==> config.mk <==
export PLATFORM = ihp-sg13g2
export DESIGN_NAME = uart_rx
export DESIGN_NICKNAME = d
export VERILOG_FILES = /design/src/rtl/uart_pkg.sv /design/src/rtl/fifo.sv /design/src/rtl/uart_rx.sv
export SDC_FILE = /design/constraint.sdc
export NUM_CORES = 1
export LEC_CHECK = 0
export BUFFER_PORTS_ARGS = -buffer_cell sg13g2_buf_2
export CORE_ASPECT_RATIO = 1.75
export CORE_MARGIN = 24
export CORE_UTILIZATION = 47
export CTS_CLUSTER_DIAMETER = 200
export CTS_CLUSTER_SIZE = 6
export DETAILED_ROUTE_END_ITERATION = 7
export HOLD_SLACK_MARGIN = 0.05
export PLACE_DENSITY = 0.62
export SETUP_SLACK_MARGIN = 0.05
export SYNTH_ARGS = -nofsm -noshare
export SYNTH_HDL_FRONTEND = slang
export SYNTH_SLANG_ARGS = --single-unit
==> constraint.sdc <==
create_clock -name clk -period 1.8 [get_ports clk]
set_input_delay 0.18 -clock clk [delete_from_list [all_inputs] [get_ports clk]]
set_output_delay 0.18 -clock clk [all_outputs]
set_load 0.02 [all_outputs]
==> src/rtl/uart_pkg.sv <==
// Shared definitions for the UART receiver: state encoding, widths, default divider.
package uart_pkg;

  localparam int unsigned UART_DATA_BITS = 8;
  localparam int unsigned UART_DIV_W     = 16;

  // 115200 baud from a 50 MHz clock: 50e6 / 115200 - 1
  localparam logic [UART_DIV_W-1:0] UART_DIV_115200 = 16'd433;

  typedef enum logic [1:0] {
    StIdle,
    StStart,
    StData,
    StStop
  } uart_rx_state_e;

  // 2-of-3 vote used by the majority-sampling build
  function automatic logic maj3(input logic a, input logic b, input logic c);
    return (a & b) | (a & c) | (b & c);
  endfunction

endpackage

==> src/rtl/fifo.sv <==
// Synchronous FIFO with valid/ready on both sides, synchronous flush and occupancy count.
module fifo #(
  parameter int unsigned WIDTH = 8,
  parameter int unsigned DEPTH = 32
) (
  input  logic                   clk,
  input  logic                   rstz,
  input  logic                   clear,
  input  logic [WIDTH-1:0]       din,
  input  logic                   din_vld,
  output logic                   din_rdy,
  output logic [WIDTH-1:0]       dout,
  output logic                   dout_vld,
  input  logic                   dout_rdy,
  output logic [$clog2(DEPTH):0] cnt
);
  localparam int unsigned AW = $clog2(DEPTH);
  localparam logic [AW:0]   FullCnt = (AW+1)'(DEPTH);
  localparam logic [AW:0]   CntOne  = (AW+1)'(1);
  localparam logic [AW-1:0] PtrOne  = AW'(1);

  logic [WIDTH-1:0] mem_q [DEPTH];
  logic [AW-1:0]    wptr_q, rptr_q;
  logic [AW:0]      cnt_q;
  logic             push, pop;

  assign din_rdy  = (cnt_q != FullCnt);
  assign dout_vld = (cnt_q != '0);
  assign push     = din_vld & din_rdy;
  assign pop      = dout_vld & dout_rdy;
  assign dout     = mem_q[rptr_q];
  assign cnt      = cnt_q;

  // Pointers and occupancy; flush wins over any same-cycle push or pop
  always_ff @(posedge clk or negedge rstz) begin
    if (!rstz) begin
      wptr_q <= '0;
      rptr_q <= '0;
      cnt_q  <= '0;
    end else if (clear) begin
      wptr_q <= '0;
      rptr_q <= '0;
      cnt_q  <= '0;
    end else begin
      if (push) wptr_q <= wptr_q + PtrOne;
      if (pop)  rptr_q <= rptr_q + PtrOne;
      if (push != pop) cnt_q <= push ? cnt_q + CntOne : cnt_q - CntOne;
    end
  end

  // Storage array, no reset needed
  always_ff @(posedge clk) begin
    if (push && !clear) mem_q[wptr_q] <= din;
  end

endmodule

==> src/rtl/uart_rx.sv <==
// 8N1 UART receiver with receive FIFO and single-beat read port.
// Build option: UART_RX_MAJORITY_EN selects 2-of-3 majority sampling around each sample point.
module uart_rx
  import uart_pkg::*;
#(
  parameter int unsigned BUFFER = 32
) (
  input  logic                  clk,
  input  logic                  rstz,
  input  logic                  rx,
  input  logic [UART_DIV_W-1:0] divider,
  input  logic                  clear,
  output logic                  full,
  output logic                  empty,
  output logic [15:0]           size,
  output logic                  frame_err,
  output logic                  overrun,
  output logic [7:0]            dat_o,
  input  logic                  we_i,
  input  logic                  stb_i,
  output logic                  ack_o
);
  localparam int unsigned CntW = $clog2(BUFFER) + 1;
  localparam logic [2:0]  LastBit = 3'(UART_DATA_BITS - 1);

  logic sync1_q, rxs_q, rxs_prev_q;
  logic fall, sample, tick;

  uart_rx_state_e           state_q, state_d;
  logic [UART_DIV_W-1:0]    timer_q, timer_d, mid_start;
  logic [2:0]               bitcnt_q, bitcnt_d;
  logic [UART_DATA_BITS-1:0] shift_q, shift_d;
  logic                     frame_err_q, frame_err_d, overrun_q, overrun_d;
  logic                     push;

  logic                     fifo_rdy, fifo_vld, rd, pop;
  logic [7:0]               fifo_dout;
  logic [CntW-1:0]          fifo_cnt;
  logic                     full_q, empty_q, ack_q;
  logic [7:0]               dat_q;

  // Two-flop synchronizer plus a third flop for falling-edge detection
  always_ff @(posedge clk or negedge rstz) begin
    if (!rstz) begin
      sync1_q    <= 1'b1;
      rxs_q      <= 1'b1;
      rxs_prev_q <= 1'b1;
    end else begin
      sync1_q    <= rx;
      rxs_q      <= sync1_q;
      rxs_prev_q <= rxs_q;
    end
  end

  assign fall      = rxs_prev_q & ~rxs_q;
  assign tick      = (timer_q == divider);
  assign mid_start = divider >> 1;

`ifdef UART_RX_MAJORITY_EN
  // sync1_q is next cycle's rxs and rxs_prev_q the previous one, so the vote spans mid-1..mid+1
  // with no extra latency; bits shorter than 3 clocks fall back to the single centre sample.
  assign sample = (divider >= 16'd2) ? maj3(rxs_prev_q, rxs_q, sync1_q) : rxs_q;
`else
  assign sample = rxs_q;
`endif

  // Frame FSM state register
  always_ff @(posedge clk or negedge rstz) begin
    if (!rstz) begin
      state_q     <= StIdle;
      timer_q     <= '0;
      bitcnt_q    <= '0;
      shift_q     <= '0;
      frame_err_q <= 1'b0;
      overrun_q   <= 1'b0;
    end else begin
      state_q     <= state_d;
      timer_q     <= timer_d;
      bitcnt_q    <= bitcnt_d;
      shift_q     <= shift_d;
      frame_err_q <= frame_err_d;
      overrun_q   <= overrun_d;
    end
  end

  // Frame FSM next state; the edge-detect cycle counts as timer 0 of the start bit
  always_comb begin
    state_d     = state_q;
    timer_d     = timer_q + 16'd1;
    bitcnt_d    = bitcnt_q;
    shift_d     = shift_q;
    frame_err_d = frame_err_q;
    overrun_d   = overrun_q;
    push        = 1'b0;
    case (state_q)
      StIdle: begin
        timer_d = '0;
        if (fall) begin
          if (mid_start == '0) begin
            // Start sample lands on the edge-detect cycle itself
            if (!sample) begin
              state_d  = StData;
              bitcnt_d = '0;
            end
          end else begin
            state_d = StStart;
            timer_d = 16'd1;
          end
        end
      end
      StStart: begin
        if (timer_q == mid_start) begin
          timer_d  = '0;
          bitcnt_d = '0;
          state_d  = sample ? StIdle : StData;
        end
      end
      StData: begin
        if (tick) begin
          timer_d  = '0;
          shift_d  = {sample, shift_q[UART_DATA_BITS-1:1]};
          bitcnt_d = bitcnt_q + 3'd1;
          if (bitcnt_q == LastBit) state_d = StStop;
        end
      end
      StStop: begin
        if (tick) begin
          timer_d = '0;
          state_d = StIdle;
          if (sample) begin
            push = 1'b1;
            if (!fifo_rdy) overrun_d = 1'b1;
          end else begin
            frame_err_d = 1'b1;
          end
        end
      end
      default: state_d = StIdle;
    endcase
    if (clear) begin
      frame_err_d = 1'b0;
      overrun_d   = 1'b0;
    end
  end

  assign rd  = stb_i & ~we_i;
  assign pop = rd & fifo_vld & ~clear;

  fifo #(
    .WIDTH(8),
    .DEPTH(BUFFER)
  ) u_fifo (
    .clk      (clk),
    .rstz     (rstz),
    .clear    (clear),
    .din      (shift_q),
    .din_vld  (push),
    .din_rdy  (fifo_rdy),
    .dout     (fifo_dout),
    .dout_vld (fifo_vld),
    .dout_rdy (rd),
    .cnt      (fifo_cnt)
  );

  // Registered status, acknowledge and read data
  always_ff @(posedge clk or negedge rstz) begin
    if (!rstz) begin
      full_q  <= 1'b0;
      empty_q <= 1'b1;
      ack_q   <= 1'b0;
      dat_q   <= 8'h00;
    end else begin
      full_q  <= ~fifo_rdy;
      empty_q <= ~fifo_vld;
      ack_q   <= stb_i;
      if (rd) dat_q <= pop ? fifo_dout : 8'h00;
    end
  end

  assign full      = full_q;
  assign empty     = empty_q;
  assign size      = 16'(fifo_cnt);
  assign frame_err = frame_err_q;
  assign overrun   = overrun_q;
  assign ack_o     = ack_q;
  assign dat_o     = dat_q;

endmodule

==> ihp-sg13g2_excerpts/config.mk <==
# From ihp-sg13g2/config.mk (excerpt)
# The design's config.mk overrides what is set with ?=.
export DONT_USE_CELLS += \
sg13g2_lgcp_1 \
sg13g2_sighold \
sg13g2_slgcp_1 \
sg13g2_dfrbp_2
export MIN_ROUTING_LAYER    ?= Metal2
export MAX_ROUTING_LAYER    ?= Metal5
==> ihp-sg13g2_excerpts/tech.lef <==
# From ihp-sg13g2/lef/sg13g2_tech.lef (excerpt)
LAYER Metal2
  TYPE ROUTING ;
  DIRECTION VERTICAL ;
  PITCH 0.48 ;
  WIDTH 0.20 ;
END Metal2
LAYER Metal3
  TYPE ROUTING ;
  DIRECTION HORIZONTAL ;
  PITCH 0.42 ;
  WIDTH 0.20 ;
END Metal3
LAYER Metal4
  TYPE ROUTING ;
  DIRECTION VERTICAL ;
  PITCH 0.48 ;
  WIDTH 0.20 ;
END Metal4
LAYER Metal5
  TYPE ROUTING ;
  DIRECTION HORIZONTAL ;
  PITCH 0.42 ;
  WIDTH 0.20 ;
END Metal5
# From ihp-sg13g2/lef/sg13g2_stdcell.lef (excerpt)
SITE CoreSite
  CLASS CORE ;
  SIZE 0.48 BY 3.78 ;
END CoreSite
==> ihp-sg13g2_excerpts/setRC.tcl <==
# From ihp-sg13g2/setRC.tcl (excerpt)
# kohm/um and pF/um, for estimates until the routed wires are extracted.
set_layer_rc -layer Metal2 -resistance 2.53519E-03 -capacitance 1.69121E-04
set_layer_rc -layer Metal3 -resistance 1.54329E-03 -capacitance 1.82832E-04
set_layer_rc -layer Metal4 -resistance 6.31424E-04 -capacitance 1.66454E-04
set_layer_rc -layer Metal5 -resistance 6.84051E-04 -capacitance 8.57431E-05
set_wire_rc -signal -resistance 2.07259E-03 -capacitance 1.73072E-04
set_wire_rc -clock -resistance 2.48603E-03 -capacitance 1.44812E-04
==> ihp-sg13g2_excerpts/cells.lib <==
/* An excerpt, not the whole library; the values are those that the flow read. Cells: for some kinds
   of gate, the type with the most total area after synthesis (run 1). It also covers part of the
   worst setup path after synthesis (run 1). Some of that path's arcs have their delay table, with
   only the index points near the path's slews and loads. Where several tables fit an arc's edges,
   the slowest sets its delay; tables that set no delay on this path are left out. Everything else
   is left out. */
/* ihp-sg13g2/lib/sg13g2_stdcell_typ_1p20V_25C.lib */
library (sg13g2_stdcell_typ_1p20V_25C) {
  delay_model : table_lookup;
  capacitive_load_unit (1,pf);
  leakage_power_unit : "1pW";
  time_unit : "1ns";
  voltage_unit : "1V";
  nom_temperature : 25;
  nom_voltage : 1.2;
  operating_conditions (sg13g2_stdcell_typ_1p20V_25C) {
    process : 1;
    temperature : 25;
    voltage : 1.2;
  }
  lu_table_template (TIMING_DELAY_7x7ds1) {
    variable_1 : input_net_transition;
    variable_2 : total_output_net_capacitance;
  }
  cell (sg13g2_and4_1) {
    area : 14.5152;
    pin (X) {
      direction : "output";
      function : "(A*B*C*D)";
      timing () {
        related_pin : "C";
        timing_sense : positive_unate;
        timing_type : combinational;
        cell_rise (TIMING_DELAY_7x7ds1) {
          index_1 ("0.0186, 0.0966");
          index_2 ("0.001, 0.0234");
          values ( \
            "0.135677, 0.218892", \
            "0.163985, 0.247489" \
          );
        }
      }
    }
    pin (A) {
      direction : "input";
      capacitance : 0.00236977;
    }
    pin (B) {
      direction : "input";
      capacitance : 0.00249579;
    }
    pin (C) {
      direction : "input";
      capacitance : 0.00249119;
    }
    pin (D) {
      direction : "input";
      capacitance : 0.00249915;
    }
  }
  cell (sg13g2_buf_1) {
    area : 7.2576;
    cell_leakage_power : 110.317;
    pin (X) {
      direction : "output";
      function : "A";
    }
    pin (A) {
      direction : "input";
      capacitance : 0.00226339;
    }
  }
  cell (sg13g2_buf_4) {
    area : 14.5152;
    pin (X) {
      direction : "output";
      function : "A";
      timing () {
        related_pin : "A";
        timing_sense : positive_unate;
        timing_type : combinational;
        cell_fall (TIMING_DELAY_7x7ds1) {
          index_1 ("0.0186, 0.0966, 0.174");
          index_2 ("0.001, 0.0936, 0.156");
          values ( \
            "0.0624446, 0.126646, 0.162059", \
            "0.0998451, 0.165055, 0.200625", \
            "0.124525, 0.191821, 0.227359" \
          );
        }
      }
    }
    pin (A) {
      direction : "input";
      capacitance : 0.00370215;
    }
  }
  cell (sg13g2_dfrbpq_1) {
    area : 48.9888;
    cell_leakage_power : 510.516;
    pin (Q) {
      direction : "output";
      function : "IQ";
      timing () {
        related_pin : "CLK";
        timing_sense : non_unate;
        timing_type : rising_edge;
        cell_rise (TIMING_DELAY_7x7ds1) {
          index_1 ("0.0186, 0.0966, 0.174");
          index_2 ("0.001, 0.0234, 0.039");
          values ( \
            "0.156312, 0.221556, 0.264872", \
            "0.193883, 0.259702, 0.303134", \
            "0.219552, 0.28525, 0.328671" \
          );
        }
      }
    }
    pin (CLK) {
      direction : "input";
      capacitance : 0.00276968;
    }
    pin (D) {
      direction : "input";
      capacitance : 0.00141962;
    }
    pin (RESET_B) {
      direction : "input";
      capacitance : 0.00508666;
    }
    ff (IQ,IQN) {
      clear : "RESET_B'";
      clocked_on : "CLK";
      next_state : "D";
    }
  }
  cell (sg13g2_mux2_1) {
    area : 18.144;
    cell_leakage_power : 246.339;
    pin (X) {
      direction : "output";
      function : "(!S*A0)+(S*A1)";
      timing () {
        related_pin : "S";
        timing_sense : negative_unate;
        timing_type : combinational;
        when : "(A0 * !A1)";
        cell_rise (TIMING_DELAY_7x7ds1) {
          index_1 ("0.0186, 0.0966, 0.174");
          index_2 ("0.001, 0.0234");
          values ( \
            "0.115562, 0.184804", \
            "0.148863, 0.218209", \
            "0.169573, 0.238893" \
          );
        }
      }
    }
    pin (A0) {
      direction : "input";
      capacitance : 0.00278055;
    }
    pin (A1) {
      direction : "input";
      capacitance : 0.00288461;
    }
    pin (S) {
      direction : "input";
      capacitance : 0.00505031;
    }
  }
  cell (sg13g2_nand4_1) {
    area : 10.8864;
    pin (Y) {
      direction : "output";
      function : "!(A*B*C*D)";
      timing () {
        related_pin : "D";
        timing_sense : negative_unate;
        timing_type : combinational;
        cell_fall (TIMING_DELAY_7x7ds1) {
          index_1 ("0.0186, 0.0966");
          index_2 ("0.001, 0.0234, 0.039");
          values ( \
            "0.0829563, 0.26089, 0.383439", \
            "0.108794, 0.289985, 0.412895" \
          );
        }
      }
    }
    pin (A) {
      direction : "input";
      capacitance : 0.00287103;
    }
    pin (B) {
      direction : "input";
      capacitance : 0.00301034;
    }
    pin (C) {
      direction : "input";
      capacitance : 0.00302907;
    }
    pin (D) {
      direction : "input";
      capacitance : 0.00299934;
    }
  }
  cell (sg13g2_nor2_1) {
    area : 7.2576;
    cell_leakage_power : 82.9235;
    pin (Y) {
      direction : "output";
      function : "!(A+B)";
    }
    pin (A) {
      direction : "input";
      capacitance : 0.00304068;
    }
    pin (B) {
      direction : "input";
      capacitance : 0.00291906;
    }
  }
  cell (sg13g2_xnor2_1) {
    area : 14.5152;
    cell_leakage_power : 194.767;
    pin (Y) {
      direction : "output";
      function : "!(A^B)";
      timing () {
        related_pin : "A";
        timing_sense : positive_unate;
        timing_type : combinational;
        when : "B";
        cell_rise (TIMING_DELAY_7x7ds1) {
          index_1 ("0.0186, 0.0966");
          index_2 ("0.001, 0.0234");
          values ( \
            "0.0729248, 0.140903", \
            "0.10391, 0.172873" \
          );
        }
      }
    }
    pin (A) {
      direction : "input";
      capacitance : 0.00562179;
    }
    pin (B) {
      direction : "input";
      capacitance : 0.00508831;
    }
  }
}
=== Cells and area after synthesis (run 1), for the excerpt's cell types ===
{| class="wikitable"
|+ Instances and area
! library cell !! count !! total area (µm²)
|-
| dfrbpq_1 || 317 || 15529.4
|-
| mux2_1 || 286 || 5189.2
|-
| xnor2_1 || 46 || 667.7
|-
| nor2_1 || 83 || 602.4
|-
| buf_1 || 82 || 595.1
|-
| nand4_1 || 18 || 196.0
|-
| buf_4 || 8 || 116.1
|-
| and4_1 || 6 || 87.1
|-
| other types (25) || 350 || 5050.9
|-
| total || 1196 || 28034.0
|}

=== Worst setup path after synthesis (run 1), arc by arc ===
OpenSTA, ideal clock, no wires.

* Path type: register -> register
* Clock arrival at the launching flip-flop: 0.0000 ns

{| class="wikitable"
|+ Arc by arc
! library cell !! pins !! transitions !! slew at the input (ns) !! load (pF) !! cell delay (ns)
|-
| dfrbpq_1 || CLK to Q || rise to rise || 0.0000 || 0.0087 || 0.1698
|-
| buf_8 || A to X || rise to rise || 0.0467 || 0.0219 || 0.0777
|-
| xnor2_1 || A to Y || rise to rise || 0.0257 || 0.0031 || 0.0822
|-
| nand4_1 || C to Y || rise to fall || 0.0569 || 0.0058 || 0.1308
|-
| nor2_2 || A to Y || fall to rise || 0.1063 || 0.0168 || 0.1175
|-
| and2_1 || A to X || rise to rise || 0.0970 || 0.0039 || 0.1075
|-
| buf_4 || A to X || rise to rise || 0.0322 || 0.0181 || 0.0921
|-
| and4_1 || C to X || rise to rise || 0.0359 || 0.0087 || 0.1706
|-
| buf_8 || A to X || rise to rise || 0.0611 || 0.0246 || 0.0858
|-
| nand4_1 || D to Y || rise to fall || 0.0276 || 0.0036 || 0.1062
|-
| buf_4 || A to X || fall to fall || 0.0890 || 0.0400 || 0.1237
|-
| mux2_1 || S to X || fall to rise || 0.0465 || 0.0014 || 0.1288
|}

* Arrival time: 1.3926 ns
* Data required time: 1.6822 ns
* Path slack: 0.2896 ns

==> metrics.csv, run 1 <==
metric,value,unit
yosys.cell_count.top_type,dfrbpq_1,
worstPathRequired,1960,ps
nets,1622,
regArea,0.0155,mm2
clock_sinks,317,
synth_cell_type_count,33,
clock_skew,6.71,ps
rr_endpoint,u_fifo.mem_q[9][4],
post_drt_via_cell_ratio,6.16,
cp_top_family,simple AND/OR/NAND/NOR gates,
taps,0,
antenna_found_initial,0,
clk_pin_slew,20,ps
clock-root-buffer,buf_16,
synth_area_leaders,"dfrbpq_1 (55%), mux2_1 (19%), mux4_1 (8.2%), xnor2_1 (2.4%), nor2_1 (2.1%)",
p_clk_share,42.1,%
fin_cells,1602,
wire_per_inst,33.0,um
dp.cells,1534,
drt_pass1_iterations,4,
path_depth,8,
pwr-share-seq,54.0,%
rows,84,
ys_seq_elements,317,
postLayoutCoreUtil,57.8,%
r2r_slack,140,ps
cp_cell_sequence,xnor2_1 > nand3_1 > nor3_2 > and2_2 > and4_2 > nand3b_1 > buf_2 > mux2_1,
fin_crit_sh,92.2,%
numCtsBuffers,62,
drc,0,
final_hold_viol_count,0,
relSlewSlack,81.3,%
cap_violations,0,
postSynthCellCount,1196,
setup_viol,0,
overflow,0,
finalWirelength,52.8,mm
worstMarginPinSlew,468,ps
area_growth,20.6,%
ys.flop_type,dfrbpq_1,
die_w,233,um
final.fill_count,2929,
die_area,0.0863,mm2
dp_hpwl,39.9,mm
multi_input_area,0.0111,mm2
cts_tree,done,
grt_max_degree,9,
crit_path_max_incr_delay,260,ps
p_total,17900,uW
yosys.area.top_type,dfrbpq_1,
run_status,"finished, final reports clean",
cp_num_buf_inv,1,
cp_data_arrival_time,1820,ps
pre_cts_ws,45.8,ps
grtUsageTotal,8.13,%
ys_warn_count,1,
min_period,1660,ps
via_count,9875,
crit_type,register to register,
dr.first_iter.drc_count,485,
synthTopCellsByCount,"dfrbpq_1 (317), mux2_1 (286), nor2_1 (83)",
synth_top_area_share,55.4,%
port_buffers,40,
core_area,0.0585,mm2
crit_path_end_kind,register,
crit_slowest_cell,and4_2,
combPwrFrac,3.9,%
fmax,603,MHz
leakagePower,1.78,uW
die_h,371,um
clockBufferDepth,3,
syn_area_per_cell,23.4,um2
drive_above_1_share,10.9,%
crit_fanout,8,
clock_latency,280,ps
cp-startpoint,timer_q[3],
drv_fanout,0,
fin_ws,140,ps
grt_pass1_vias,10400,
drv_slew,0,
synth_area,0.0280,mm2
p_per_area,531,mW/mm2
place.gp.congestion,0.516,
hp-class,input pin to register,
crit_end,u_fifo.mem_q[9][4],
synth-seq-area-share,55.4,%
cts_setup_buffers,0,
ioPinCount,51,
p_switching,2780,uW
drtAntennaViolNets,0,
intPower,15200,uW
netSwitchingFraction,15.5,%
rsz0062_at_grt,false,
crit_path_start_kind,register,
regToRegStartpoint,timer_q[3],
peakVddDrop,4.78,mV
cts_max_level,3,
n_antenna_cell,0,
grt_pass1_wl,79.5,mm
floorplan.initialDensity,47.9,%
r2r_cells,8,
==> flip-flops by register name (all words and copies together), names as in the netlist, 2 cells and up <==
name	cells
u_fifo.rptr_q	5
dat_o	8
u_fifo.cnt	6
state_q	2
bitcnt_q	3
u_fifo.wptr_q	5
shift_q	8
u_fifo.mem_q	256
timer_q	16
==> worst reg2reg max path: stages, from the launching register on <==
cell	delay, ps
dfrbpq_1	230
xnor2_1	150
nand3_1	150
nor3_2	140
and2_2	180
and4_2	260
nand3b_1	100
buf_2	180
mux2_1	170
==> metrics by stage <==
stage | setup TNS [ps] | cell area (um2) | hold slack (ps)
after floorplan | 0 | 30000 | 184
after global placement | -0.362 | 30800 | 191
after detailed placement | 0 | 30800 | 188
after CTS | 0 | 33800 | 57.7
after global routing | 0 | 33800 | 64.0
final | 0 | 33800 | 88.7
==> area by class of cell <==
cell class / count / share of cell area (%)
Inverter: 20 / 0.322
Clock buffer: 65 / 8.72
Clock inverter: 1 / 0.0161
Timing Repair Buffer: 215 / 6.38
Sequential cell: 317 / 45.9
Tie cell: 266 / 5.71
Multi-Input combinational cell: 718 / 32.9
==> power groups by stage <==
| stage | clock [uW] | combinational [uW] | sequential [uW] |
|---|---|---|---|
| CTS | 7610 | 683 | 9690 |
| floorplan | 0 | 498 | 9750 |
| detailed placement | 0 | 677 | 9760 |
| global route | 7890 | 759 | 9690 |
| finish | 7560 | 692 | 9690 |
| global placement | 0 | 677 | 9760 |
==> logic make-up (layout without fill, tap and decap cells) <==
group,count (synthesis),count (layout),share of synthesized area [%]
buf+inv,159,301,4.93
other cells,2,266,0.0518
flops,317,317,55.4
compound gates,60,60,2.06
simple gates,253,253,7.85
mux,346,346,26.7
xor+xnor,59,59,3.05
==> cell usage in the layout, fill, tap and decap left out, drive strengths merged <==
cell type and count:
dfrbpq 317, mux2 286, buf 278, tiehi 256, nor2 84, mux4 60
nand2 48, xnor2 46, a21oi 26, o21ai 22, nor3 22, inv 21
nand3 21, nand4 18, nor2b 15, xor2 13, nand2b 10, tielo 10
a22oi 9, nor4 8, and2 7, nand3b 6, and4 6, a221oi 3
and3 2, or2 2, or4 2, or3 2, dlygate4sd3 2
==> routing by layer <==
layer / GRT usage, % / vias up / routed length [um]
Metal1: - / 5073 / -
Metal2: 21.8 / 4619 / 30000
Metal3: 11.4 / 183 / 21000
Metal4: 0.417 / 0 / 1810
Metal5: 0 / - / 0
==> worst min-delay path by stage <==
stage / to / cells past startpoint / from / slack (ps)
2_1_floorplan: rxs_q / 0 / sync1_q / 180
3_3_place_gp: rxs_q / 0 / sync1_q / 190
3_5_place_dp: rxs_q / 0 / sync1_q / 190
4_1_cts: frame_err / 2 / clear / 60
5_1_grt: frame_err / 2 / clear / 60
6_report: frame_err / 2 / clear / 90
==> what timing repair did <==
action                                  CTS  global route
gates cloned                              0             0
resized for setup                         3             8
endpoints found under the setup margin   23           258
hold endpoints to repair                  2             0
hold buffers                              2             0
(Power assumes the default switching activity.)
==> run 2, diff against run 1 <==
- CELL_PAD_IN_SITES_DETAIL_PLACEMENT: unset -> 0
- CELL_PAD_IN_SITES_GLOBAL_PLACEMENT: unset -> 2
- CORE_UTILIZATION: 47 -> 46
- PLACE_DENSITY: 0.62 -> 0.79
==> run 2 against run 1 <==
  * Combinational power about the same
  * Sequential power about the same
  * Non-clock buffer count up 7
  * Sequential share of layout area down 0.13 points
  * Setup slack better by 28 ps
  * Final area up 0.31%
  * Sequential cell count unchanged
  * Total power about the same
  * Fmax up 1.7%
  * Core utilization down 1.1 points
  * Hold slack better by 110 ps
  * Critical path depth up 1
==> metrics.csv, run 2 (same netlist as run 1, synthesis figures left out) <==
metric,value,unit,change
cap_violations,0,,unchanged
layout_commonest_cell,dfrbpq_1,,unchanged
core_area,0.0598,mm2,was 0.0585 mm2
die_h,375,um,was 371 um
cts_max_level,3,,unchanged
combPwrFrac,3.8,%,was 3.9%
final_hold_viol_count,0,,unchanged
rows,85,,was 84
grt_pass1_wl,80.3,mm,was 79.5 mm
numCtsBuffers,62,,unchanged
place.gp.congestion,0.517,,was 0.516
drt_pass1_iterations,4,,unchanged
taps,0,,unchanged
p_per_area,529,mW/mm2,was 531 mW/mm2
drv_slew,0,,unchanged
netSwitchingFraction,15.5,%,about the same
p_total,17900,uW,about the same
run_status,"finished, final reports clean",,unchanged
floorplan.initialDensity,46.8,%,was 47.9%
intPower,15200,uW,about the same
dr.first_iter.drc_count,513,,was 485
port_buffers,40,,unchanged
hp-class,register to register,,was input pin to register
p_clk_share,42.1,%,about the same
nets,1629,,was 1622
n_antenna_cell,0,,unchanged
ioPinCount,51,,unchanged
largest_reg_flops,256,,unchanged
clockBufferDepth,3,,unchanged
crit_path_start_kind,register,,unchanged
clock_latency,280,ps,about the same
crit_fanout,5,,was 8
crit_path_end_kind,register,,unchanged
relSlewSlack,86.0,%,was 81.3%
grtUsageTotal,8.20,%,was 8.13%
clock-root-buffer,buf_16,,unchanged
fmax,613,MHz,was 603 MHz
grt_max_degree,9,,unchanged
clk_pin_slew,20,ps,about the same
crit_type,register to register,,unchanged
worstMarginPinSlew,350,ps,was 468 ps
metal3_length,21.1,mm,was 21.0 mm
grt_pass1_vias,10400,,about the same
wire_per_inst,33.9,um,was 33.0 um
area_growth,20.9,%,was 20.6%
clock_sinks,317,,unchanged
p_switching,2780,uW,about the same
min_period,1630,ps,was 1660 ps
setup_viol,0,,unchanged
drtAntennaViolNets,0,,unchanged
via_count,9984,,was 9875
dp_hpwl,41.8,mm,was 39.9 mm
tns,0,ps,unchanged
antenna_found_initial,0,,unchanged
worstPathRequired,1960,ps,about the same
pwr-share-seq,54.0,%,about the same
wl_metal4,1.54,mm,was 1.81 mm
rsz0062_at_grt,false,,unchanged
cp_data_arrival_time,1790,ps,was 1820 ps
clock_skew,8.36,ps,was 6.71 ps
overflow,0,,unchanged
post_drt_via_cell_ratio,6.21,,was 6.16
layout_common_cells,"dfrbpq_1 (316), mux2_1 (286), tiehi (256)",,"was dfrbpq_1 (317), mux2_1 (286), tiehi (256)"
drc,0,,unchanged
cts_tree,done,,unchanged
drv_fanout,0,,unchanged
fin_crit_sh,90.7,%,was 92.2%
wl_metal2,31.9,mm,was 30.0 mm
finalWirelength,54.6,mm,was 52.8 mm
reg_top3,"u_fifo.mem_q x256, timer_q x16",,unchanged
leakagePower,1.86,uW,was 1.78 uW
die_w,235,um,was 233 um
drive_above_1_share,10.9,%,about the same
die_area,0.0879,mm2,was 0.0863 mm2
largest-register,u_fifo.mem_q,,unchanged
peakVddDrop,10.1,mV,was 4.78 mV
==> run 2: final timing paths <==
path | slack, ps | startpoint | end | depth (start not counted)
max | 170 | timer_q[4] | u_fifo.cnt[4] | 9
min | 200 | sync1_q | rxs_q | 0
max reg2reg | 170 | timer_q[4] | u_fifo.cnt[4] | 9
min reg2reg | 200 | sync1_q | rxs_q | 0
max in group asynchronous | 1140 | rstz | u_fifo.rptr_q[4] | 3
min in group asynchronous | 290 | rstz | timer_q[11] | 2
==> run 2: layer usage <==
layer   share of wire (%)  GRT usage, %  up-vias
Metal1                  -             -     5085
Metal2                 58          22.4     4715
Metal3                 39          11.4      184
Metal4                2.8        0.0925        0
Metal5                  0             0        -
==> run 2: critical path: stages, from the launching register on <==
cell and delay, ps:
dfrbpq_1 210, xnor2_1 100, nand4_1 210, nor2_2 100, buf_1 170, nand4_1 170, buf_2 140, xnor2_1 150
a21oi_1 100, or3_1 150
==> run 2: repair_timing <==
action | CTS | global route
hold buffers | 3 | 0
endpoints found under the hold margin | 3 | 0
resized for setup | 6 | 7
gates cloned | 0 | 0
pin swaps | 1 | 4
setup buffers | 0 | 2
endpoints found under the setup margin | 36 | 248
==> run 2: layout make-up <==
class | count | area, um2
sequential | 317 | 15500
inverter | 20 | 109
clock inverter | 1 | 5.44
timing repair buffer | 222 | 2250
clock buffer | 65 | 2950
tie | 266 | 1930
multi-input combinational | 718 | 11100
fill | 3006 | 25900
==> run 2: through the flow <==
step                instances  setup slack, ps  hold slack, ps  util (%)  area [um2]
global placement         1538             13.4             191      51.5       30800
global route             1609             47.5             212      56.7       33900
detailed placement       1538             20.8             190      51.5       30800
finish                   1609              168             201      56.7       33900
CTS                      1607             60.6             203      56.6       33900
floorplan                1460              290             184         -       30000
==> run 2: power by group through the flow <==
stage                     Clock, uW  Sequential, uW  Combinational, uW
after floorplan                   0            9750                498
after global placement            0            9770                676
after detailed placement          0            9770                672
after CTS                      7630            9700                680
after global routing           7890            9700                760
final                          7560            9700                689
